[src/rtl/stb_dcache_drain_controller_pkg.sv]
// Shared store-buffer types: drain FSM states and the packed entry layout
// also used by store_buffer_datapath.
package stb_pkg;

  localparam int STB_ADDR_W = 32;
  localparam int STB_DATA_W = 32;

  typedef enum logic [1:0] {DR_IDLE, DR_REQ, DR_POP} drain_state_t;

  typedef struct packed {
    logic [STB_ADDR_W-1:0]   addr;
    logic [STB_DATA_W-1:0]   data;
    logic [STB_DATA_W/8-1:0] sel;
  } stb_entry_t;

endpackage

[src/rtl/stb_dcache_drain_controller_if.sv]
// Store-buffer to dcache write-port handshake bundle.
interface stb_drain_if #(
  parameter int ADDR_W = 32,
  parameter int DATA_W = 32
);
  logic                  stb2dcache_req;
  logic                  stb2dcache_w_en;
  logic [ADDR_W-1:0]     stb2dcache_addr;
  logic [DATA_W-1:0]     stb2dcache_data;
  logic [DATA_W/8-1:0]   stb2dcache_sel;
  logic                  dcache2stb_ack;

  modport master (
    output stb2dcache_req,
    output stb2dcache_w_en,
    output stb2dcache_addr,
    output stb2dcache_data,
    output stb2dcache_sel,
    input  dcache2stb_ack
  );

  modport slave (
    input  stb2dcache_req,
    input  stb2dcache_w_en,
    input  stb2dcache_addr,
    input  stb2dcache_data,
    input  stb2dcache_sel,
    output dcache2stb_ack
  );
endinterface

[src/rtl/stb_dcache_drain_controller_watchdog.sv]
// Request watchdog: counts cycles a request waits for ack and pulses expire
// on the LIMIT-th unacknowledged cycle.
module stb_drain_watchdog #(
  parameter int LIMIT = 256
) (
  input  logic clk,
  input  logic rst,
  input  logic run,
  input  logic clear,
  output logic expire
);
  localparam int CNT_W = $clog2(LIMIT + 1);

  logic [CNT_W-1:0] cnt_reg;

  assign expire = run && !clear && (cnt_reg == CNT_W'(LIMIT - 1));

  always_ff @(posedge clk) begin
    if (rst || clear || expire || !run) begin
      cnt_reg <= '0;
    end else begin
      cnt_reg <= cnt_reg + 1'b1;
    end
  end
endmodule

[src/rtl/stb_dcache_drain_controller.sv]
// Drains committed stores from the store buffer head to the dcache write port
// and answers LSU flush requests. STB_DRAIN_TIMEOUT_EN adds a retrying watchdog.
module stb_dcache_drain_controller
  import stb_pkg::*;
#(
  parameter int ADDR_W         = STB_ADDR_W,
  parameter int DATA_W         = STB_DATA_W,
  parameter int TIMEOUT_CYCLES = 256
) (
  input  logic                clk,
  input  logic                rst_n,
  input  logic                stb_empty,
  input  logic [ADDR_W-1:0]   stb_rd_addr,
  input  logic [DATA_W-1:0]   stb_rd_data,
  input  logic [DATA_W/8-1:0] stb_rd_sel,
  output logic                stb_rd_en,
  stb_drain_if.master         dc,
  input  logic                lsummu2stb_flush_req,
  output logic                stb2lsummu_flush_done,
  output logic                stb_drain_busy
`ifdef STB_DRAIN_TIMEOUT_EN
  ,
  output logic                stb_drain_timeout_err
`endif
);

  if (TIMEOUT_CYCLES < 1) begin : g_bad_timeout
    $error("TIMEOUT_CYCLES must be at least 1");
  end

  drain_state_t        state_reg, state_next;
  logic                req_reg, req_next;
  logic                rd_en_reg, rd_en_next;
  logic [ADDR_W-1:0]   addr_reg, addr_next;
  logic [DATA_W-1:0]   data_reg, data_next;
  logic [DATA_W/8-1:0] sel_reg, sel_next;
  logic                pending_reg, pending_next;
  logic                done_reg, done_next;
  logic                busy_reg, busy_next;
  logic                flush_fire;
  logic                expire;

`ifdef STB_DRAIN_TIMEOUT_EN
  logic err_reg;

  stb_drain_watchdog #(
    .LIMIT (TIMEOUT_CYCLES)
  ) u_watchdog (
    .clk    (clk),
    .rst    (rst_n),
    .run    ((state_reg == DR_REQ) && req_reg),
    .clear  (dc.dcache2stb_ack),
    .expire (expire)
  );

  always_ff @(posedge clk) begin
    if (rst_n) begin
      err_reg <= 1'b0;
    end else if (expire) begin
      err_reg <= 1'b1;
    end
  end

  assign stb_drain_timeout_err = err_reg;
`else
  assign expire = 1'b0;
`endif

  always_comb begin
    state_next = state_reg;
    req_next   = req_reg;
    rd_en_next = 1'b0;
    addr_next  = addr_reg;
    data_next  = data_reg;
    sel_next   = sel_reg;

    case (state_reg)
      DR_IDLE: begin
        if (!stb_empty) begin
          addr_next  = stb_rd_addr;
          data_next  = stb_rd_data;
          sel_next   = stb_rd_sel;
          req_next   = 1'b1;
          state_next = DR_REQ;
        end
      end
      DR_REQ: begin
        // req low inside DR_REQ is the one-cycle gap before a watchdog retry
        if (!req_reg) begin
          req_next = 1'b1;
        end else if (dc.dcache2stb_ack) begin
          req_next   = 1'b0;
          rd_en_next = 1'b1;
          state_next = DR_POP;
        end else if (expire) begin
          req_next = 1'b0;
        end
      end
      DR_POP: begin
        state_next = DR_IDLE;
      end
      default: begin
        req_next   = 1'b0;
        state_next = DR_IDLE;
      end
    endcase

    // A request seen at the completing edge is answered by the same pulse
    // only if nothing was pending; otherwise it stays queued for another pulse.
    flush_fire   = (pending_reg || lsummu2stb_flush_req) && (state_reg == DR_IDLE) && stb_empty;
    done_next    = flush_fire;
    pending_next = flush_fire ? (pending_reg && lsummu2stb_flush_req)
                              : (pending_reg || lsummu2stb_flush_req);
    busy_next    = (state_next != DR_IDLE);
  end

  always_ff @(posedge clk) begin
    if (rst_n) begin
      state_reg   <= DR_IDLE;
      req_reg     <= 1'b0;
      rd_en_reg   <= 1'b0;
      addr_reg    <= '0;
      data_reg    <= '0;
      sel_reg     <= '0;
      pending_reg <= 1'b0;
      done_reg    <= 1'b0;
      busy_reg    <= 1'b0;
    end else begin
      state_reg   <= state_next;
      req_reg     <= req_next;
      rd_en_reg   <= rd_en_next;
      addr_reg    <= addr_next;
      data_reg    <= data_next;
      sel_reg     <= sel_next;
      pending_reg <= pending_next;
      done_reg    <= done_next;
      busy_reg    <= busy_next;
    end
  end

  assign stb_rd_en             = rd_en_reg;
  assign dc.stb2dcache_req     = req_reg;
  assign dc.stb2dcache_w_en    = req_reg;
  assign dc.stb2dcache_addr    = addr_reg;
  assign dc.stb2dcache_data    = data_reg;
  assign dc.stb2dcache_sel     = sel_reg;
  assign stb2lsummu_flush_done = done_reg;
  assign stb_drain_busy        = busy_reg;

endmodule

[src/flat_wrapper.sv]
// flat-port wrapper written by rule: the top's interface ports become plain ports
module stb_dcache_drain_controller_flat import stb_pkg::*;
#(
  parameter int ADDR_W         = STB_ADDR_W,
  parameter int DATA_W         = STB_DATA_W,
  parameter int TIMEOUT_CYCLES = 256
)
  (clk, rst_n, stb_empty, stb_rd_addr, stb_rd_data, stb_rd_sel, stb_rd_en, lsummu2stb_flush_req, stb2lsummu_flush_done, stb_drain_busy, dc_stb2dcache_req, dc_stb2dcache_w_en, dc_stb2dcache_addr, dc_stb2dcache_data, dc_stb2dcache_sel, dc_dcache2stb_ack);
  stb_drain_if #(.ADDR_W(ADDR_W), .DATA_W(DATA_W)) dc_i ();
  input  logic clk;
  input  logic rst_n;
  input  logic stb_empty;
  input  logic [ADDR_W-1:0] stb_rd_addr;
  input  logic [DATA_W-1:0] stb_rd_data;
  input  logic [DATA_W/8-1:0] stb_rd_sel;
  output logic stb_rd_en;
  input  logic lsummu2stb_flush_req;
  output logic stb2lsummu_flush_done;
  output logic stb_drain_busy;
  output wire logic [$bits(dc_i.stb2dcache_req)-1:0] dc_stb2dcache_req;
  output wire logic [$bits(dc_i.stb2dcache_w_en)-1:0] dc_stb2dcache_w_en;
  output wire logic [$bits(dc_i.stb2dcache_addr)-1:0] dc_stb2dcache_addr;
  output wire logic [$bits(dc_i.stb2dcache_data)-1:0] dc_stb2dcache_data;
  output wire logic [$bits(dc_i.stb2dcache_sel)-1:0] dc_stb2dcache_sel;
  input wire logic [$bits(dc_i.dcache2stb_ack)-1:0] dc_dcache2stb_ack;
  assign dc_stb2dcache_req = dc_i.stb2dcache_req;
  assign dc_stb2dcache_w_en = dc_i.stb2dcache_w_en;
  assign dc_stb2dcache_addr = dc_i.stb2dcache_addr;
  assign dc_stb2dcache_data = dc_i.stb2dcache_data;
  assign dc_stb2dcache_sel = dc_i.stb2dcache_sel;
  assign dc_i.dcache2stb_ack = dc_dcache2stb_ack;
  stb_dcache_drain_controller #(.ADDR_W(ADDR_W), .DATA_W(DATA_W), .TIMEOUT_CYCLES(TIMEOUT_CYCLES)) u_core (.clk(clk), .rst_n(rst_n), .stb_empty(stb_empty), .stb_rd_addr(stb_rd_addr), .stb_rd_data(stb_rd_data), .stb_rd_sel(stb_rd_sel), .stb_rd_en(stb_rd_en), .dc(dc_i), .lsummu2stb_flush_req(lsummu2stb_flush_req), .stb2lsummu_flush_done(stb2lsummu_flush_done), .stb_drain_busy(stb_drain_busy));
endmodule
[config.mk]
export PLATFORM = asap7
export DESIGN_NAME = stb_dcache_drain_controller_flat
export DESIGN_NICKNAME = d
export VERILOG_FILES = /design/src/rtl/stb_dcache_drain_controller_pkg.sv /design/src/rtl/stb_dcache_drain_controller_if.sv /design/src/rtl/stb_dcache_drain_controller_watchdog.sv /design/src/rtl/stb_dcache_drain_controller.sv /design/src/flat_wrapper.sv
export SDC_FILE = /design/constraint.sdc
export NUM_CORES = 1
export LEC_CHECK = 0
export BUFFER_PORTS_ARGS = -buffer_cell BUFx2_ASAP7_75t_R
export CELL_PAD_IN_SITES_DETAIL_PLACEMENT = 1
export CELL_PAD_IN_SITES_GLOBAL_PLACEMENT = 1
export CORE_MARGIN = 1
export CORE_UTILIZATION = 37
export CORNER = BC
export DETAILED_ROUTE_END_ITERATION = 12
export GPL_TIMING_DRIVEN = 0
export PLACE_DENSITY_LB_ADDON = 0.3
export SLEW_MARGIN = 20
export SYNTH_ARGS = -nofsm -noshare
export SYNTH_HDL_FRONTEND = slang
export SYNTH_SLANG_ARGS = --single-unit
[constraint.sdc]
# times in ps, capacitances in fF
create_clock -name clk -period 170 [get_ports clk]
set_input_delay 34 -clock clk [delete_from_list [all_inputs] [get_ports clk]]
set_output_delay 34 -clock clk [all_outputs]
set_load 2 [all_outputs]
==> run metrics, run 1 <==
clock buffer depth 2; synthesis-stage register bit count 75; overall die width 12.8 um; die footprint about 160 um2; biggest cell delay along the critical path about 53 ps; clock buffer count from CTS 9; fraction of the yosys area taken by sequential cells around half; routed length per instance 1.92 um; total number of clock tree sinks 75; final worst clock skew 3.12 ps; ant diodes 0; GR Util All Layers under 10%; hold crit path type in2reg; reported leakage power around 35 nW; number of antenna-violating nets in the routed design 0; WS Path Type reg2reg; layout cell share with drive strength beyond 1 ~54%; power per cell area between 20000 and 30000 nW/um2; critical path, cell by cell NAND2x2 > NOR2x2 > BUFx3 > BUFx3 > OA211x2; detailed-router iteration count before antenna repair 3; WP data arrival 208 ps; Critical Path Sink Type flop; via count 3647; setup repair after global routing missed its margin false; Vias/cell between 6 and 7; standard cell core area approximately 110 um2; cell taking the most area after synthesis DFFHQNx1; area fraction of the dominant cell type after synthesis 50.4%; final wirelength approximately 1100 um; routed length on M4 around 95 um; synth top area cells DFFHQNx1 (50%), OA211x2 (19%), OR3x1 (14%); number of buffers inserted by port buffering between 100 and 150; worst-margin pin slew about 48 ps; largest delay contributor family on the critical path flip-flops; io pins between 100 and 150; VDD IR max between 10 and 15 mV; row count 39; Initial Utilization about two fifths; Worst EP required 215 ps; number of fillers in the final layout 839; number of nets produced by synthesis 410; clock-pin slew on the worst setup and hold paths roughly 18 ps; crit-path most repeated cell BUFx3; clock tree from TritonCTS done; total count of hold-check failures in the final report 0; Post-Synthesis Mean Instance Area around 0.13 um2; total buffers and inverters traversed by the critical path 2; library cell used as clock root buffer BUFx4; maximum capacitance violations 0; total negative setup slack 0 ps; Final Max Tran Viols 0; first-pass GRT wire length around 1700 um; via count of the first global-routing pass roughly 3.7k; post-route M2 wirelength approximately 430 um; final weighted congestion of routability-driven global placement 0.535; pin count of the biggest net entering global routing 13; DRC violations left 0; floorplan die height ~13 um; min setup slack post-route approximately 7.1 ps; maximum achievable frequency just over 6000 MHz; worst slack at placement -4.04 ps; H-tree depth 3; Max transition margin ~85%; clock latency on the worst-skew pair approximately 47 ps; placed wire-length estimate a little over 800 um; status complete, no violations; share of the clock period used by the worst path about 96%; sum of overflow across all layers after global routing 0; minimum clock period about 160 ps; total number of yosys warnings 1; CP Max Fanout 10; 1st-iter DRT viols 86; Tot Pwr roughly 1.6 mW; Worst setup SP type flop; layout overhead on the synthesized area 34.1%; final net count around 570; CP max-delay cell DFFHQNx2; Final setup viols 0; combined area of all synthesized cells between 40 and 50 um2; number of different library cells in the post-synthesis netlist 19; Synth Instances approximately 340; wire length on M3 slightly below 500 um
cells by family after synthesis:
kind of cell    synth area share (%)
compound gates                  19.0
flops                           50.4
buf+inv                         13.9
simple gates                    16.4
fa+ha+maj                      0.302
worst reg2reg max path: cells and delay by family (launching register included):
| family | cells | stage delay [ps] |
|---|---|---|
| AOI/OAI and AO/OA | 1 | 26 |
| buffers and inverters | 2 | 45 |
| DFF | 1 | 53 |
| and+or+nand+nor | 2 | 37 |
placed cells by master, fill, tap and decap left out:
| cell | n |
|---|---|
| OR4x1 | 1 |
| NOR2x1 | 1 |
| DFFHQNx1 | 73 |
| AO21x1 | 1 |
| AND4x1 | 1 |
| NOR2x2 | 1 |
| OAI21x1 | 1 |
| AND3x1 | 2 |
| BUFx3 | 6 |
| OR2x2 | 1 |
| BUFx4 | 9 |
| BUFx12 | 1 |
| BUFx6f | 3 |
| BUFx4f | 3 |
| MAJx2 | 1 |
| NAND2x2 | 1 |
| OR3x1 | 68 |
| INVx2 | 1 |
| OA211x2 | 69 |
| INVx1 | 79 |
| BUFx2 | 169 |
| AND5x1 | 2 |
| INVx3 | 3 |
| AND2x2 | 1 |
| DFFHQNx2 | 2 |
cell usage after synthesis:
cell	number
INVx1	80
DFFHQNx1	75
OA211x2	69
OR3x1	68
BUFx2	25
BUFx3	3
BUFx6f	3
AND3x1	2
AND5x1	2
AND2x2	1
AND4x1	1
AO21x1	1
MAJx2	1
NAND2x2	1
NOR2x1	1
NOR2x2	1
OAI21x1	1
OR2x2	1
OR4x1	1
per-layer routing:
metal | vias to the layer above | share of wire [%] | track usage [%]
M1 | 1440 | - | -
M2 | 1875 | 39 | 17.3
M3 | 229 | 44 | 14.8
M4 | 101 | 8.6 | 3.23
M5 | 2 | 8.4 | 5.52
M6 | 0 | 0 | 0
M7 | - | 0 | 0
final timing paths:
path,slack (ps),end,start,depth (start not counted)
max,7,u_core.dc.stb2dcache_addr[8]$_SDFFE_PP0P_,u_core.state_reg[1]$_SDFF_PP0_,5
min,4,u_core.dc.stb2dcache_data[6]$_SDFFE_PP0P_,stb_rd_data[6],4
max reg2reg,7,u_core.dc.stb2dcache_addr[8]$_SDFFE_PP0P_,u_core.state_reg[1]$_SDFF_PP0_,5
min reg2reg,49,u_core.dc.stb2dcache_data[6]$_SDFFE_PP0P_,u_core.dc.stb2dcache_data[6]$_SDFFE_PP0P_,2
through the flow:
stage	util [%]	std cells	hold slack [ps]	instance area (um2)
2_1_floorplan	-	337	30.3	43.4
3_3_place_gp	49.4	559	46.9	56.2
3_5_place_dp	49.4	559	47.3	56.2
4_1_cts	51.1	577	2.58	58.1
5_1_grt	51.2	578	2.32	58.2
6_report	51.2	578	4.19	58.2
repair_timing:
action / 4_1_cts / 5_1_grt
pin swaps: 0 / 1
gates resized for setup: 1 / 2
cloned: 0 / 0
setup endpoints to repair: 1 / 21
hold buffers: 1 / 0
hold endpoints to repair: 1 / 0
setup buffers: 1 / 2
cell type report:
class	instances	area [um2]	area share [%]
tap	78	2.27	3.91
clock inverter	3	0.219	0.376
multi-input combinational	151	15.5	26.6
sequential	75	21.9	37.6
buffer	30	2.45	4.21
clock buffer	13	1.50	2.58
timing repair buffer	148	10.8	18.6
inverter	80	3.51	6.04
where the power goes:
group,internal [mW],switching (mW)
Sequential,0.735,0.0177
Combinational,0.186,0.169
Clock,0.217,0.242
Total,1.14,0.429
Note: power is estimated with default switching activity, not from simulation.
==> run 2, diff against run 1 <==
--- a/config.mk
+++ b/config.mk
@@ -8,8 +8,9 @@
 export BUFFER_PORTS_ARGS = -buffer_cell BUFx2_ASAP7_75t_R
 export CELL_PAD_IN_SITES_DETAIL_PLACEMENT = 1
 export CELL_PAD_IN_SITES_GLOBAL_PLACEMENT = 1
+export CORE_ASPECT_RATIO = 1.25
 export CORE_MARGIN = 1
-export CORE_UTILIZATION = 37
+export CORE_UTILIZATION = 33
 export CORNER = BC
 export DETAILED_ROUTE_END_ITERATION = 12
 export GPL_TIMING_DRIVEN = 0
==> constraint.sdc (replaced) <==
# times in ps, capacitances in fF
create_clock -name clk -period 149 [get_ports clk]
set_input_delay 29.8 -clock clk [delete_from_list [all_inputs] [get_ports clk]]
set_output_delay 29.8 -clock clk [all_outputs]
set_load 2 [all_outputs]
==> run metrics, run 2 (synthesized netlist as in run 1, its figures left out) <==
final weighted congestion of routability-driven global placement 0.526 (was 0.535); ant diodes 0 (unchanged); total number of clock tree sinks 75 (unchanged); slack of the worst reg-to-reg path 3 ps (was 7 ps); status complete, no violations (unchanged); routed length per instance 1.89 um (was 1.92 um); hold crit path type in2reg (unchanged); source of the worst register-to-register timing path u_core.state_reg[1]$_SDFF_PP0_ (unchanged); maximum capacitance violations 0 (unchanged); Vias/cell 6.03 (was 6.31); post-route cell area 60.0 um2 (was 58.2 um2); power per cell area 31800 nW/um2 (was 26900 nW/um2); final wirelength 1130 um (was 1110 um); maximum achievable frequency 6840 MHz (was 6140 MHz); Cells on Worst Hold Path 3 (was 4); total count of hold-check failures in the final report 0 (unchanged); library cell used as clock root buffer BUFx4 (unchanged); Worst setup SP type flop (unchanged); VDD IR max 10.2 mV (was 11.8 mV); Final Max Tran Viols 0 (unchanged); layout overhead on the synthesized area 38.2% (was 34.1%); clock buffer depth 2 (unchanged); total negative setup slack 0 ps (unchanged); clock-pin slew on the worst setup and hold paths 18 ps (about the same); DRC violations left 0 (unchanged); number of antenna-violating nets in the routed design 0 (unchanged); worst-margin pin slew 49.6 ps (was 47.8 ps); Worst EP required 196 ps (was 215 ps); clock latency on the worst-skew pair 47 ps (about the same); placed wire-length estimate 866 um (was 822 um); worst min-delay path startpoint rst_n (was stb_rd_data[6]); setup repair after global routing missed its margin true (was false); number of placed instances with taps included 575 (was 559); routed length on M4 86 um (was 95 um); Final setup viols 0 (unchanged); post-route insts no fill 599 (was 578); Critical Path Sink Type flop (unchanged); number of cell instances on the worst register-to-register path 5 (unchanged); pin count of the biggest net entering global routing 13 (unchanged); reported leakage power 36.5 nW (was 35.1 nW); minimum clock period 146 ps (was 163 ps); commonest cells after routing, fill and taps aside BUFx2 (171), INVx1 (79), DFFHQNx1 (73) (was BUFx2 (169), INVx1 (79), DFFHQNx1 (73)); capture point of the worst reg-to-reg path u_core.dc.stb2dcache_addr[23]$_SDFFE_PP0P_ (was u_core.dc.stb2dcache_addr[8]$_SDFFE_PP0P_); WP data arrival 193 ps (was 208 ps); via count of the first global-routing pass 3771 (was 3652); CP Max Fanout 10 (unchanged); first-pass GRT wire length 1800 um (was 1710 um); number of buffers inserted by port buffering 144 (unchanged); final net count 573 (was 568); Initial Utilization 33.5% (was 38.2%); layout cell share with drive strength beyond 1 54.7% (was 54.2%); Placed Area 56.7 um2 (was 56.2 um2); row count 47 (was 39); H-tree depth 3 (unchanged); standard cell core area 130 um2 (was 114 um2); WS Path Type reg2reg (unchanged); clock tree from TritonCTS done (unchanged); share of the clock period used by the worst path 98.1% (was 95.8%); final worst clock skew 2.77 ps (was 3.12 ps); floorplan die height 14.8 um (was 12.8 um); 1st-iter DRT viols 41 (was 86); GR Util All Layers 7.71% (was 8.25%); overall die width 12.3 um (was 12.8 um); io pins 146 (unchanged); wire length on M3 533 um (was 488 um); clock buffer count from CTS 9 (unchanged); via count 3610 (was 3647); sum of overflow across all layers after global routing 0 (unchanged); Max transition margin 84.5% (was 85.1%); die footprint 182 um2 (was 165 um2); endpoint of the worst hold-timing path u_core.pending_reg$_SDFF_PP0_ (was u_core.dc.stb2dcache_data[6]$_SDFFE_PP0P_); commonest non-fill, non-tap cell in the layout BUFx2 (unchanged); post-route M2 wirelength 424 um (was 432 um); detailed-router iteration count before antenna repair 4 (was 3)
-- run 2: changes by cell type in the layout (fill, tap and decap cells not counted), moves of 2 or more --
cell and change:
BUFx6f +2, BUFx4f -2, BUFx12f +2, BUFx2 +2
-- run 2: how the worst max path moves through the flow --
| stage | slack (ps) | end | cells after the start | from |
|---|---|---|---|---|
| after floorplan | -1 | u_core.dc.stb2dcache_addr[18]$_SDFFE_PP0P_ | 5 | u_core.state_reg[1]$_SDFF_PP0_ |
| after global placement | -18 | u_core.dc.stb2dcache_addr[14]$_SDFFE_PP0P_ | 5 | u_core.state_reg[0]$_SDFF_PP0_ |
| after detailed placement | -18 | u_core.dc.stb2dcache_addr[23]$_SDFFE_PP0P_ | 5 | u_core.state_reg[0]$_SDFF_PP0_ |
| after CTS | 0.2 | u_core.dc.stb2dcache_addr[14]$_SDFFE_PP0P_ | 5 | u_core.state_reg[1]$_SDFF_PP0_ |
| after global routing | -3 | dc_stb2dcache_w_en | 2 | u_core.dc.stb2dcache_req$_SDFFE_PP0P_ |
| final | 3 | u_core.dc.stb2dcache_addr[23]$_SDFFE_PP0P_ | 5 | u_core.state_reg[1]$_SDFF_PP0_ |
-- run 2: stage by stage --
step	total power [mW]	setup WS, ps	util (%)	hold slack [ps]
2_1_floorplan	1.15	-1.45	-	26.1
4_1_cts	1.91	0.209	46.0	1.68
3_3_place_gp	1.29	-18.2	43.8	42.3
6_report	1.90	2.76	46.3	2.29
5_1_grt	1.96	-3.07	46.3	0.298
3_5_place_dp	1.29	-18.2	43.8	42.6
-- run 2: final cells by class --
cell class / count / area [um2]
Buffer: 30 / 2.86
Clock buffer: 14 / 1.97
Clock inverter: 2 / 0.146
Fill cell: 919 / 69.5
Inverter: 80 / 3.51
Multi-Input combinational cell: 151 / 15.5
Sequential cell: 75 / 21.9
Tap cell: 94 / 2.74
Timing Repair Buffer: 153 / 11.4
-- run 2: power by group --
group | total [mW] | internal [mW] | switching, mW
Sequential | 0.859 | 0.839 | 0.0198
Combinational | 0.422 | 0.224 | 0.197
Clock | 0.624 | 0.347 | 0.277
Total | 1.90 | 1.41 | 0.495
-- run 2: timing repair --
item                       CTS  global route
pin swaps                    1             3
hold endpoints to repair     3             0
setup endpoints to repair   62            28
setup buffers                6             0
resized for setup            2            10
hold buffers                 3             0
-- run 2: per-layer routing --
metal	vias to the layer above	global-route usage [%]	part of all wire, %
M3	201	14.7	47
M7	-	0	0
M1	1450	-	-
M2	1864	15.9	37
M4	95	2.90	7.6
M5	0	4.45	7.9
M6	0	0	0
-- run 2: critical path, cell delays in order (launching register included) --
cell	delay, ps
DFFHQNx2	47
NAND2x2	15
BUFx6f	19
BUFx12f	15
OR3x1	21
OA211x2	26
==> run 3, diff against run 2 <==
==> constraint.sdc (replaced) <==
# times in ps, capacitances in fF
create_clock -name clk -period 125 [get_ports clk]
set_input_delay 25 -clock clk [delete_from_list [all_inputs] [get_ports clk]]
set_output_delay 25 -clock clk [all_outputs]
set_load 2 [all_outputs]
==> run metrics, run 3 (synthesized netlist as in run 1, its figures left out) <==
H-tree depth 3 (unchanged); final net count 613 (was 573); reported leakage power 42.3 nW (was 36.5 nW); ant diodes 0 (unchanged); sum of overflow across all layers after global routing 0 (unchanged); maximum capacitance violations 0 (unchanged); number of antenna-violating nets in the routed design 0 (unchanged); CP max-delay cell DFFHQNx1 (was DFFHQNx2); largest delay contributor family on the critical path flip-flops (unchanged); layout cell share with drive strength beyond 1 58.2% (was 54.7%); clock-pin slew on the worst setup and hold paths 19 ps (was 18 ps); detailed-router iteration count before antenna repair 3 (was 4); global routing M2 resource utilization 15.6% (was 15.9%); biggest cell delay along the critical path 44 ps (was 47 ps); placed wire-length estimate 849 um (was 866 um); total number of clock tree sinks 75 (unchanged); clock latency on the worst-skew pair 47 ps (about the same); status complete, but fails checks (was complete, no violations); 1st-iter DRT viols 66 (was 41); die footprint 182 um2 (unchanged); routed length per instance 1.86 um (was 1.89 um); io pins 146 (unchanged); Initial Utilization 33.5% (unchanged); Max transition margin 86.1% (was 84.5%); WS Path Type reg2out (was reg2reg); commonest cells after routing, fill and taps aside BUFx3 (109), BUFx2 (91), INVx1 (78) (was BUFx2 (171), INVx1 (79), DFFHQNx1 (73)); peak-usage layer in the global routing report M2 (unchanged); first-pass GRT wire length 1840 um (was 1800 um); VDD IR max 8.72 mV (was 10.2 mV); GR Util All Layers 7.86% (was 7.71%); critical path, cell by cell INVx2 > BUFx3 > BUFx6f (was NAND2x2 > BUFx6f > BUFx12f > OR3x1 > OA211x2); hold crit path type in2reg (unchanged); floorplan die height 14.8 um (unchanged); worst-margin pin slew 44.6 ps (was 49.6 ps); DRC violations left 0 (unchanged); min setup slack post-route -28.8 ps (was 2.76 ps); clock buffer depth 2 (unchanged); total negative setup slack -2170 ps (was 0 ps); worst slack at placement -42.2 ps (was -18.2 ps); maximum achievable frequency 6500 MHz; overall die width 12.3 um (unchanged); number of buffers inserted by port buffering 144 (unchanged); row count 47 (unchanged); power per cell area 35600 nW/um2 (was 31800 nW/um2); via count 3824 (was 3610); Worst setup SP type flop (unchanged); global-route track usage on M3 15.1% (was 14.7%); Final Max Tran Viols 0 (unchanged); pin count of the biggest net entering global routing 14 (was 13); final wirelength 1190 um (was 1130 um); minimum clock period ~150 ps; layout overhead on the synthesized area 51.0% (was 38.2%); Critical Path Sink Type primary output (was flop); via count of the first global-routing pass 3933 (was 3771); setup repair after global routing missed its margin true (unchanged); M4 Usage GRT 3.21% (was 2.90%); total count of hold-check failures in the final report 0 (unchanged); Worst EP required 100 ps (was 196 ps); clock tree from TritonCTS done (unchanged); Final setup viols 144 (was 0); standard cell core area 130 um2 (unchanged); clock buffer count from CTS 9 (unchanged); share of the clock period used by the worst path 123%; CP Max Fanout 3 (was 10); Vias/cell 5.98 (was 6.03); total buffers and inverters traversed by the critical path 3 (was 2); commonest non-fill, non-tap cell in the layout BUFx3 (was BUFx2); library cell used as clock root buffer BUFx4 (unchanged); final weighted congestion of routability-driven global placement 0.525 (was 0.526); final worst clock skew 2.87 ps (was 2.77 ps); WP data arrival 129 ps (was 193 ps); violated checks setup timing
==> run 3: metrics by stage <==
| stage | hold WS [ps] | area [um2] | instances | utilization [%] | total power [mW] |
|---|---|---|---|---|---|
| floorplan | 21.3 | 43.5 | 337 | - | 1.37 |
| global placement | 39.3 | 56.7 | 575 | 43.8 | 1.53 |
| detailed placement | 39.2 | 56.7 | 575 | 43.8 | 1.54 |
| CTS | 6.64 | 63.2 | 618 | 48.8 | 2.30 |
| global route | 5.52 | 65.5 | 639 | 50.6 | 2.40 |
| finish | 8.07 | 65.5 | 639 | 50.6 | 2.33 |
==> run 3: worst paths after layout <==
kind / from / to / slack, ps / cells past startpoint
max: u_core.dc.stb2dcache_req$_SDFFE_PP0P_ / dc_stb2dcache_w_en / -29 / 3
min: dc_dcache2stb_ack / u_core.stb_rd_en$_SDFF_PP0_ / 8 / 3
max reg2reg: u_core.state_reg[0]$_SDFF_PP0_ / u_core.dc.stb2dcache_data[14]$_SDFFE_PP0P_ / -28 / 5
min reg2reg: u_core.pending_reg$_SDFF_PP0_ / u_core.pending_reg$_SDFF_PP0_ / 51 / 2
==> run 3: layout make-up <==
class	instances	area [um2]
Multi-Input combinational cell	151	15.5
Inverter	80	3.54
Tap cell	94	2.74
Buffer	30	3.50
Clock buffer	13	1.62
Timing Repair Buffer	193	16.4
Clock inverter	3	0.321
Fill cell	951	64.0
Sequential cell	75	21.9
==> run 3: report_power, final <==
part / internal, mW / switching [mW] / total (mW)
Combinational: 0.366 / 0.258 / 0.624
Clock: 0.338 / 0.345 / 0.683
Sequential: 0.999 / 0.0240 / 1.02
Total: 1.70 / 0.627 / 2.33
==> run 3: worst register-to-register path, stage by stage, from the launching register on <==
cell,delay [ps]
DFFHQNx2,49
NAND2x2,22
NOR2x2,19
BUFx6f,21
BUFx6f,18
OA211x2,23
==> run 3: routing by layer <==
metal,part of all wire [%],routed length [um]
M7,0,0
M6,0,0
M2,38,448
M5,7.6,90
M4,8.2,98
M3,46,551
==> run 3: repair_timing <==
action	4_1_cts	5_1_grt
setup buffers	17	19
hold buffers	5	0
hold endpoints to repair	5	0
cloned	5	3
pin swaps	41	24
gates resized for setup	99	21
setup endpoints to repair	141	142
